File: config.mk
export PLATFORM = asap7
export DESIGN_NAME = color_sequencer
export DESIGN_NICKNAME = d
export VERILOG_FILES = /design/src/rtl/color_sequencer.sv
export SDC_FILE = /design/constraint.sdc
export NUM_CORES = 1
export LEC_CHECK = 0
export BUFFER_PORTS_ARGS = -buffer_cell BUFx4_ASAP7_75t_R
export CAP_MARGIN = 20
export CORE_ASPECT_RATIO = 0.9
export CORE_MARGIN = 1.2
export CORE_UTILIZATION = 35
export CORNER = WC
export DETAILED_ROUTE_END_ITERATION = 10
export PLACE_DENSITY = 0.57
export SYNTH_ARGS = -nofsm -noshare
export SYNTH_HDL_FRONTEND = slang
export SYNTH_SLANG_ARGS = --single-unit
File: constraint.sdc
# times in ps, capacitances in fF
create_clock -name clk_div_i -period 618 [get_ports clk_div_i]
set_clock_uncertainty 15 [all_clocks]
set_input_delay 123.6 -clock clk_div_i [delete_from_list [all_inputs] [get_ports clk_div_i]]
set_output_delay 123.6 -clock clk_div_i [all_outputs]
set_load 10 [all_outputs]
File: src/rtl/color_sequencer.sv
// ============================================================================
// Module   : color_sequencer
// Brief    : Palette index/colour sequencer with dwell, ping-pong, manual
//            step and freeze modes for the breathing-light datapath.
// Revision : 1.0
// ============================================================================
`default_nettype none

module color_sequencer #(
  parameter int N_COLORS = 6,
  parameter int IDX_W    = 3,
  parameter int COLOR_W  = 3,
  parameter int HOLD_W   = 8,
  // PURPLE, BLUE, GREEN, YELLOW, ORANGE, RED (entry 0 in the LSBs)
  parameter logic [N_COLORS*COLOR_W-1:0] PALETTE = {3'd6, 3'd5, 3'd4, 3'd3, 3'd2, 3'd1}
) (
  input  logic               clk_div_i,
  input  logic               rst_ni,
  input  logic               en_i,
  input  logic [1:0]         mode_i,
  input  logic               step_i,
  input  logic [HOLD_W-1:0]  hold_i,
  output logic [IDX_W-1:0]   idx_o,
  output logic [COLOR_W-1:0] color_o,
  output logic               dir_o,
  output logic               wrap_o
);

  localparam logic [1:0]       c_MODE_FWD  = 2'b00;
  localparam logic [1:0]       c_MODE_PING = 2'b01;
  localparam logic [1:0]       c_MODE_MAN  = 2'b10;
  localparam logic [IDX_W-1:0] c_LAST      = IDX_W'(N_COLORS - 1);

  logic [IDX_W-1:0]   r_idx;
  logic [COLOR_W-1:0] r_color;
  logic               r_dir;
  logic               r_wrap;
  logic [HOLD_W-1:0]  r_cnt;
  logic [1:0]         r_mode;
  logic               r_mode_vld;

  logic               w_dwell_mode;
  logic               w_mode_chg;
  logic               w_adv;
  logic               w_up;
  logic [IDX_W-1:0]   w_nxt_pp;
  logic               w_dir_pp;
  logic [IDX_W-1:0]   w_nxt_fwd;
  logic [IDX_W-1:0]   w_nxt_idx;
  logic [COLOR_W-1:0] w_nxt_color;

  assign w_dwell_mode = (mode_i == c_MODE_FWD) || (mode_i == c_MODE_PING);
  // r_mode_vld keeps the first cycle after reset from looking like a mode change
  assign w_mode_chg   = r_mode_vld && (mode_i != r_mode);
  // >= also covers a dwell counter stranded above a freshly lowered hold_i
  assign w_adv        = en_i && ((w_dwell_mode && (r_cnt >= hold_i)) ||
                                 ((mode_i == c_MODE_MAN) && step_i));

  // Bounce at either end, including entering ping-pong while sitting at the top
  assign w_up      = r_dir ? (r_idx != c_LAST) : (r_idx == '0);
  assign w_nxt_pp  = w_up ? r_idx + 1'b1 : r_idx - 1'b1;
  assign w_dir_pp  = w_up ? (w_nxt_pp != c_LAST) : (w_nxt_pp == '0);
  assign w_nxt_fwd = (r_idx == c_LAST) ? '0 : r_idx + 1'b1;
  assign w_nxt_idx = (mode_i == c_MODE_PING) ? w_nxt_pp : w_nxt_fwd;

  always_comb begin
    w_nxt_color = '0;
    for (int k = 0; k < N_COLORS; k++) begin
      if (w_nxt_idx == IDX_W'(k)) w_nxt_color = PALETTE[k*COLOR_W +: COLOR_W];
    end
  end

  always_ff @(posedge clk_div_i or negedge rst_ni) begin
    if (!rst_ni) begin
      r_idx      <= '0;
      r_color    <= PALETTE[COLOR_W-1:0];
      r_dir      <= 1'b1;
      r_wrap     <= 1'b0;
      r_cnt      <= '0;
      r_mode     <= c_MODE_FWD;
      r_mode_vld <= 1'b0;
    end else begin
      r_mode     <= mode_i;
      r_mode_vld <= 1'b1;
      r_wrap     <= w_adv && (w_nxt_idx == '0) && (r_idx != '0);
      if (en_i) begin
        if (w_mode_chg || !w_dwell_mode || w_adv) r_cnt <= '0;
        else                                      r_cnt <= r_cnt + 1'b1;
      end
      if (w_adv) begin
        r_idx   <= w_nxt_idx;
        r_color <= w_nxt_color;
      end
      if (mode_i != c_MODE_PING) r_dir <= 1'b1;
      else if (w_adv)            r_dir <= w_dir_pp;
    end
  end

  assign idx_o   = r_idx;
  assign color_o = r_color;
  assign dir_o   = r_dir;
  assign wrap_o  = r_wrap;

endmodule

`default_nettype wire

==> run_results.csv, run 1 <==
group,metric,value,unit
outcome,status,"finished clean",
logic_synthesis,synthArstFlopShare,100,%
route,routedWlPerCell,1.59,um
finish,antennaDiodeCount,0,
floorplanning,design.portCount,22,
global_routing,grt_start_max_net_pins,20,
route,wl,342,um
logic_synthesis,synth_seq_cells,19,
sta,tns,0,ps
setup_path,crit_arrival,379,ps
route,drc,0,
sta,min_period_over_period,83.7,%
finish,fin_nets,180,
setup_path,path_class,"flop to primary output",
setup_path,crit_fanout,11,
setup_path,cp-start-kind,"flop",
logic_synthesis,synth_top_area_share,36.6,%
clocking,cts_setup_buffers,0,
power,power.leakage,230,nW
sta,max_freq,1.93,GHz
logic_synthesis,synth_warnings,1,
clocking,numCtsBuffers,3,
finish,layout_commonest_cell,"BUFx4",
sta,finalSetupViolCount,0,
power,ir_worst_vdd,1040,uV
job,max-cap-violations,0,
route,antenna_left,0,
sta,hold_ws,41.7,ps
global_routing,globalRoutem3Util,8.93,%
route,drtPass1Iterations,4,
route,vias,1320,
logic_synthesis,ys_top_cells_by_area,"DFFASRHQNx1 37%, NOR2x2 5.9%, XNOR2x2 4.9%, AND3x1 4.5%, AO21x1 3.6%",
sta,fin_crit,517,ps
route,first_iter_violations,34,
floorplanning,dieArea,97.9,um^2
floorplanning,rows,25,
clocking,cts_sinks,19,
floorplanning,start_util,37.2,%
clocking,tritoncts,"built",
logic_synthesis,ys_seq_area_share,36.6,%
clocking,cts_htree_levels,1,
global_routing,grt.total_usage,4.46,%
sta,tightest_slew,141,ps
global_routing,grt_pass1_vias,1241,
sta,drv_slew,0,
logic_synthesis,synth_area_leader_cell,"DFFASRHQNx1",
logic_synthesis,synthFlopType,"DFFASRHQNx1",
setup_path,cp-end-kind,"primary output",
global_routing,grt_overflow_total,0,
floorplanning,fp.dieH,9.51,um
placement,gp_congestion,0.527,
global_routing,use_m2,9.82,%
placement,dp_hpwl,272,um
clocking,holdBufCountCts,0,
floorplanning,core-area,52.9,um^2
hold_path,min_path_type,"input port to asynchronous set/reset pin",
setup_path,cp.required,479,ps
clocking,clock_path_buffers,2,
clocking,cts_resized,0,
logic_synthesis,syn-cell-area,19.7,um^2
finish,mostFrequentLayoutCells,"21 x BUFx4, 20 x TIEHIx1, 19 x DFFASRHQNx1",
sta,relSlewSlack,56.0,%
clocking,worstSkewPairLatency,68,ps
sta,grt_setup_unrepaired,"false",
logic_synthesis,synthCells,130,
finish,area_growth_syn_to_layout,19.0,%
clocking,cts-root-buf,"BUFx2",
clocking,clkTransAtPathRegs,52,ps
setup_path,r2r_slack,124,ps
route,routed_via_density,6.14,
floorplanning,chipWidth,10.3,um
logic_synthesis,synth_cell_types,42,
global_routing,grt_pass1_wl,574,um
global_routing,top_usage_layer,"M2",
global_routing,m4_usage,1.53,%
logic_synthesis,avgSynthCellArea,0.151,um^2
power,powerDensity,4930,mW/mm^2
placement,io_buffers,21,
finish,drive_above_1_share,42.4,%
sta,finalHoldViolCount,0,
## flip-flops by register name, indices dropped and copies added, names as in the netlist
name and flops:
color_o 3, idx_o 3, r_cnt 8, r_mode_vld 1, dir_o 1, r_mode 2, wrap_o 1
## cells by family after synthesis
group,count (synthesis),share of synthesized area [%]
adders and majority gates,1,0.668
and+or+nand+nor,44,22.8
buffers and inverters,20,8.31
other,1,0.223
AOI/OAI and AO/OA,34,22.2
xor gates and xnor gates,11,9.20
DFF,19,36.6
## Yosys cell counts (all sizes together) (4+ instances only)
| cell | n |
|---|---|
| NAND2 | 5 |
| NOR2 | 10 |
| INV | 11 |
| XNOR2 | 6 |
| DFFASRHQN | 19 |
| OR2 | 6 |
| BUF | 9 |
| AO21 | 9 |
| OR3 | 4 |
| OA211 | 4 |
| XOR2 | 5 |
| AND3 | 10 |
| OA21 | 4 |
## power breakdown
| part | internal, W | total (W) | switching [W] |
|---|---|---|---|
| Sequential | 0.0000289 | 0.0000372 | 0.00000829 |
| Clock | 0.00000921 | 0.0000179 | 0.00000872 |
| Combinational | 0.0000263 | 0.0000601 | 0.0000336 |
## final timing paths
kind,start,to,cells after the start
max reg2reg,r_cnt[4],r_cnt[0],5
min reg2reg,color_o[1],color_o[1],2
max in group asynchronous,rst_ni,dir_o,1
max,idx_o[1],idx_o[1],2
min,rst_ni,r_cnt[1],1
min in group clk_div_i,mode_i[1],r_mode[1],1
## area by class of cell
| class | instances | area (um^2) |
|---|---|---|
| Sequential cell | 19 | 7.20 |
| Tie cell | 20 | 0.875 |
| Inverter | 11 | 0.510 |
| Timing Repair Buffer | 21 | 2.14 |
| Multi-Input combinational cell | 90 | 10.8 |
| Clock buffer | 4 | 0.423 |
| Tap cell | 50 | 1.46 |
| Fill cell | 276 | 29.5 |
## stage by stage
stage	setup WS [ps]	instances	instance area (um^2)	total power, W	util [%]
floorplan	177	149	20.5	0.0000866	-
global placement	108	211	23.0	0.0000977	43.4
detailed placement	103	211	23.0	0.0000981	43.4
CTS	104	215	23.4	0.000116	44.2
global route	89.0	215	23.4	0.000120	44.2
finish	101	215	23.4	0.000115	44.2
## layer usage
layer / wire, um / up-vias
M1: - / 503
M2: 140 / 742
M3: 165 / 64
M4: 24 / 11
M5: 12 / 0
M6: 0 / 0
M7: 0 / -
## critical path, cell delays in order, from the launching register on
cell         delay [ps]
DFFASRHQNx1         154
INVx1                76
BUFx4                78
Power figures use the tool's default switching activity.
==> run 2: changes to the inputs <==
--- a/config.mk
+++ b/config.mk
@@ -5,6 +5,7 @@
 export SDC_FILE = /design/constraint.sdc
 export NUM_CORES = 1
 export LEC_CHECK = 0
+export ABC_AREA = 1
 export BUFFER_PORTS_ARGS = -buffer_cell BUFx4_ASAP7_75t_R
 export CAP_MARGIN = 20
 export CORE_ASPECT_RATIO = 0.9
==> constraint.sdc (replaced) <==
# times in ps, capacitances in fF
create_clock -name clk_div_i -period 520 [get_ports clk_div_i]
set_clock_uncertainty 15 [all_clocks]
set_input_delay 104 -clock clk_div_i [delete_from_list [all_inputs] [get_ports clk_div_i]]
set_output_delay 104 -clock clk_div_i [all_outputs]
set_load 10 [all_outputs]
==> run 2 against run 1 <==
Compared with the run above: cell area is 9.9% higher; non-clock buffer count stayed put; clock-buffer cell count stayed put; power is 44% higher; core utilization is 0.66 points higher; via count is 6.4% higher; global-route usage is 0.14 points higher; worst setup slack worse by 31 ps; sequential power is 17% higher; combinational power is 76% higher; critical path depth is 6 higher.
==> run_results.csv, run 2 <==
group,metric,value,unit
power,p_int,0.0000787,W
setup_path,cp_num_buf_inv,1,
route,vias,1405,
setup_path,crit_fanout,6,
route,routedWlPerCell,1.37,um
sta,drv_slew,0,
logic_synthesis,ys_top_cells_by_area,"DFFASRHQNx1 34%, NAND2x1 12%, NOR2x1 10%, OAI21x1 9.8%, XOR2x2 9.8%",
sta,tightest_slew,157,ps
sta,finalSetupViolCount,0,
floorplanning,core-area,57.2,um^2
logic_synthesis,syn-cell-area,21.3,um^2
logic_synthesis,synth_cell_types,23,
power,switching_share,52.4,%
power,p_sw,0.0000870,W
floorplanning,fp.dieH,9.81,um
global_routing,globalRoutem3Util,8.85,%
global_routing,grt_overflow_total,0,
setup_path,path_class,"flop to flop",
clocking,holdBufCountCts,0,
outcome,status,"finished clean",
clocking,numCtsBuffers,3,
sta,max_freq,2.22,GHz
finish,mostFrequentLayoutCells,"29 x NAND2x1, 25 x NOR2x1, 24 x INVx1",
placement,io_buffers,21,
logic_synthesis,synthFlopType,"DFFASRHQNx1",
power,clkPwrFrac,10.1,%
floorplanning,start_util,37.3,%
setup_path,cp-start-kind,"flop",
global_routing,top_usage_layer,"M2",
power,p_seq_share,26.2,%
logic_synthesis,synthCells,166,
job,max-cap-violations,0,
power,powerDensity,6460,mW/mm^2
finish,fin_nets,221,
finish,seq_area,7.20,um^2
setup_path,r2r_start,"idx_o[0]",
finish,largest_register_ff_count,8,
setup_path,crit_arrival,482,ps
power,power.leakage,239,nW
floorplanning,rows,26,
setup_path,cp-end-kind,"flop",
setup_path,crit_top_cell,"OAI21x1",
logic_synthesis,synth_top_area_share,33.7,%
power,power_frac_comb,63.8,%
finish,layout_commonest_cell,"NAND2x1",
clocking,clock_path_buffers,2,
clocking,clkTransAtPathRegs,52,ps
placement,gp_congestion,0.532,
logic_synthesis,ys_seq_area_share,33.7,%
global_routing,use_m2,10.7,%
global_routing,grt.total_usage,4.60,%
setup_path,crit_start,"idx_o[0]",
route,drtPass1Iterations,2,
logic_synthesis,post-synth-top-count-cell,"NAND2x1",
power,ir_worst_vdd,1340,uV
route,first_iter_violations,36,
clocking,cts_sinks,19,
route,drc,0,
floorplanning,chipWidth,10.6,um
sta,tns,0,ps
route,dr_wl_m3,167,um
clocking,worstSkewPairLatency,68,ps
floorplanning,design.portCount,22,
global_routing,grt_start_max_net_pins,20,
route,antenna_left,0,
finish,largest_register,"r_cnt",
clocking,cts_resized,0,
placement,post-place-ws,52.1,ps
setup_path,r2r_cells,8,
sta,grt_setup_unrepaired,"false",
logic_synthesis,synth_commonest_cells,"29 x NAND2x1, 25 x NOR2x1, 24 x INVx1, 19 x DFFASRHQNx1, 18 x OAI21x1",
hold_path,min_path_type,"input port to asynchronous set/reset pin",
logic_synthesis,synthArstFlopShare,100,%
finish,area_growth_syn_to_layout,20.4,%
route,wl_m2,153,um
clocking,cts_setup_buffers,0,
finish,antennaDiodeCount,0,
logic_synthesis,synth_warnings,1,
route,wl,353,um
logic_synthesis,synth_area_leader_cell,"DFFASRHQNx1",
clocking,cts_htree_levels,1,
route,routed_via_density,5.45,
finish,multiInputGateArea,12.4,um^2
sta,finalHoldViolCount,0,
setup_path,cpPeakStageDelay,152,ps
clocking,tritoncts,"built",
setup_path,crit_family,"flip-flops",
logic_synthesis,synth_seq_cells,19,
global_routing,m4_usage,0.979,%
route,route.m4.wl,18,um
placement,dp_hpwl,285,um
sta,fin_crit,450,ps
logic_synthesis,avgSynthCellArea,0.129,um^2
global_routing,grt_pass1_vias,1355,
power,power,0.000166,W
finish,drive_above_1_share,26.2,%
setup_path,cp_slowest_cell,"DFFASRHQNx1",
setup_path,cp.required,552,ps
sta,relSlewSlack,50.8,%
sta,min_period_over_period,86.6,%
setup_path,crit_chain,"NAND2x1, OAI21x1, INVx2, OAI21x1, NOR2x1, NOR2x1, AND2x2, OAI21x1",
global_routing,grt_pass1_wl,634,um
clocking,cts-root-buf,"BUFx2",
floorplanning,dieArea,104,um^2
setup_path,crit_cells,8,
sta,worst_slack,69.9,ps
finish,fill_cells,303,
run 2: cell types whose count changed after synthesis, moves of 6 or more:
cell	change
NAND2x1	+24
NOR2x1	+23
INVx1	+15
OAI21x1	+15
XOR2x2	+11
AND3x1	-9
AOI21x1	+8
NOR2x2	-7
OR2x2	-6
run 2: power groups by stage:
stage	registers, W	clock network, W	logic, W
2_1_floorplan	0.0000385	0	0.0000971
3_3_place_gp	0.0000443	0	0.000106
3_5_place_dp	0.0000443	0	0.000107
4_1_cts	0.0000435	0.0000173	0.000107
5_1_grt	0.0000442	0.0000183	0.000112
6_report	0.0000434	0.0000167	0.000106
run 2: logic make-up after synthesis:
logic type,synth area share [%]
AO/OA/AOI/OAI,17.8
flip-flops,33.7
AND/OR/NAND/NOR,28.1
other,0.205
XOR/XNOR,12.0
buffers and inverters,8.13
run 2: worst paths after layout:
| path | endpoint | slack, ps |
|---|---|---|
| max | color_o[1] | 70 |
| min | idx_o[0] | 22 |
| max reg2reg | color_o[1] | 70 |
| min reg2reg | idx_o[2] | 75 |
| max in group asynchronous | dir_o | 414 |
| min in group clk_div_i | r_mode[1] | 25 |
run 2: per-layer routing:
layer  share of wire, %  up-vias
M4                  5.1       14
M7                    0        -
M2                   43      782
M1                    -      562
M3                   47       47
M5                  4.0        0
M6                    0        0
run 2: per-stage QoR:
step	hold WS, ps	cell area, um^2	instances	utilization, %
6_report	22.4	25.7	258	44.9
5_1_grt	17.3	25.7	258	44.9
4_1_cts	19.6	25.7	258	44.9
3_5_place_dp	74.6	25.4	254	44.4
3_3_place_gp	72.8	25.4	254	44.4
2_1_floorplan	46.2	22.2	185	-
run 2: layout make-up:
type,instances,share of cell area (%)
Sequential cell,19,28.0
Inverter,28,5.10
Multi-Input combinational cell,114,48.1
Tie cell,20,3.40
Timing Repair Buffer,21,8.34
Clock buffer,4,1.13
Tap cell,52,5.90
==> run 3: changes to the inputs <==
--- a/config.mk
+++ b/config.mk
@@ -9,7 +9,7 @@
 export BUFFER_PORTS_ARGS = -buffer_cell BUFx4_ASAP7_75t_R
 export CAP_MARGIN = 20
 export CORE_ASPECT_RATIO = 0.9
-export CORE_MARGIN = 1.2
+export CORE_MARGIN = 1.5
 export CORE_UTILIZATION = 35
 export CORNER = WC
 export DETAILED_ROUTE_END_ITERATION = 10
==> run 3 against run 2 <==
Compared with the run above: global-route usage fell by 0.87 points; largest cell class unchanged; largest power group unchanged; highest routed layer unchanged; non-clock buffer count did not move; critical endpoint is now idx_o[1]; fmax rose by 0.45%.
==> run_results.csv, run 3 (same netlist as run 2, synthesis figures left out) <==
group,metric,value,unit
route,vias,1334,
sta,tightest_slew,156,ps
sta,finalHoldViolCount,0,
floorplanning,start_util,37.0,%
clocking,cts_setup_buffers,0,
clocking,cts_resized,0,
setup_path,r2r_cells,8,
sta,fin_crit,448,ps
outcome,status,"finished clean",
setup_path,r2r_slack,72,ps
setup_path,r2r_start,"idx_o[0]",
finish,largest_register_ff_count,8,
clocking,cts-root-buf,"BUFx2",
sta,grt_setup_unrepaired,"false",
setup_path,cp-end-kind,"flop",
finish,drive_above_1_share,26.2,%
floorplanning,chipWidth,11.2,um
route,wl,345,um
finish,antennaDiodeCount,0,
clocking,clock_path_buffers,2,
hold_path,min_path_type,"input port to asynchronous set/reset pin",
sta,max_freq,2.23,GHz
global_routing,grt_overflow_total,0,
clocking,cts_htree_levels,1,
setup_path,reg2reg_to,"idx_o[1]",
power,power,0.000165,W
finish,seq_area,7.20,um^2
clocking,tritoncts,"built",
finish,largest_register,"r_cnt",
floorplanning,rows,26,
sta,finalSetupViolCount,0,
global_routing,grt_pass1_vias,1311,
clocking,clkTransAtPathRegs,51,ps
placement,dp_hpwl,286,um
setup_path,cp-start-kind,"flop",
route,antenna_left,0,
sta,min_period_over_period,86.2,%
route,first_iter_violations,20,
finish,mostFrequentLayoutCells,"29 x NAND2x1, 25 x NOR2x1, 24 x INVx1",
route,drc,0,
finish,layout_commonest_cell,"NAND2x1",
floorplanning,fp.dieH,10.4,um
sta,relSlewSlack,51.1,%
floorplanning,design.portCount,22,
sta,hold_ws,21.4,ps
placement,io_buffers,21,
clocking,numCtsBuffers,3,
global_routing,grt_pass1_wl,578,um
global_routing,grt.total_usage,3.73,%
floorplanning,dieArea,117,um^2
setup_path,path_class,"flop to flop",
finish,multiInputGateArea,12.4,um^2
finish,fill_cells,312,
floorplanning,core-area,57.6,um^2
power,powerDensity,6440,mW/mm^2
setup_path,crit_arrival,467,ps
finish,area_growth_syn_to_layout,20.4,%
clocking,holdBufCountCts,0,
route,routed_via_density,5.17,
sta,drv_slew,0,
clocking,worstSkewPairLatency,67,ps
setup_path,cp.required,539,ps
global_routing,grt_start_max_net_pins,20,
route,drtPass1Iterations,3,
setup_path,crit_fanout,6,
clocking,cts_sinks,19,
power,power.leakage,239,nW
route,routedWlPerCell,1.34,um
job,max-cap-violations,0,
placement,gp_congestion,0.518,
power,ir_worst_vdd,1740,uV
sta,tns,0,ps
finish,fin_nets,221,
run 3: cell counts in the layout (fill, tap and decap cells not counted):
Identical to the previous run, type by type.
run 3: per-layer routing:
layer	wire length (um)	up-vias	track usage (%)	share of wire (%)
M1	-	562	-	-
M3	153	36	6.61	44
M7	0	-	0	0
M6	0	0	0	0
M4	25	12	1.80	7.2
M2	150	724	8.89	43
M5	15	0	1.02	4.3
run 3: worst max path at each step:
stage | from | endpoint | slack, ps | cells past startpoint
after global placement | mode_i[1] | color_o[1] | 60 | 9
after global routing | idx_o[0] | color_o[1] | 54 | 8
after detailed placement | mode_i[1] | color_o[1] | 54 | 9
after CTS | idx_o[0] | idx_o[1] | 68 | 8
after floorplan | idx_o[2] | color_o[1] | 96 | 8
final | idx_o[0] | idx_o[1] | 72 | 8
run 3: power by group:
| group | internal, W | leakage [nW] | switching (W) |
|---|---|---|---|
| Clock | 0.00000610 | 3.77 | 0.0000101 |
| Sequential | 0.0000346 | 40.9 | 0.00000847 |
| Combinational | 0.0000380 | 194 | 0.0000679 |
run 3: layout make-up:
type | instances | area share [%]
Inverter | 28 | 5.10
Tap cell | 52 | 5.90
Timing Repair Buffer | 21 | 8.34
Clock buffer | 4 | 1.13
Tie cell | 20 | 3.40
Multi-Input combinational cell | 114 | 48.1
Sequential cell | 19 | 28.0
run 3: per-stage QoR:
step / instances / util [%] / worst slack (ps) / instance area [um^2]
floorplan: 185 / - / 96.4 / 22.2
global placement: 254 / 44.1 / 60.0 / 25.4
finish: 258 / 44.6 / 72.0 / 25.7
detailed placement: 254 / 44.1 / 53.7 / 25.4
CTS: 258 / 44.6 / 68.3 / 25.7
global route: 258 / 44.6 / 53.7 / 25.7
run 3: critical path, stage by stage (launching register included):
cell	delay [ps]
DFFASRHQNx1	149
INVx4	38
NAND3x1	40
INVx1	35
AOI21x1	31
AOI21x1	21
NOR2x1	38
NAND2x1	25
OAI21x1	20
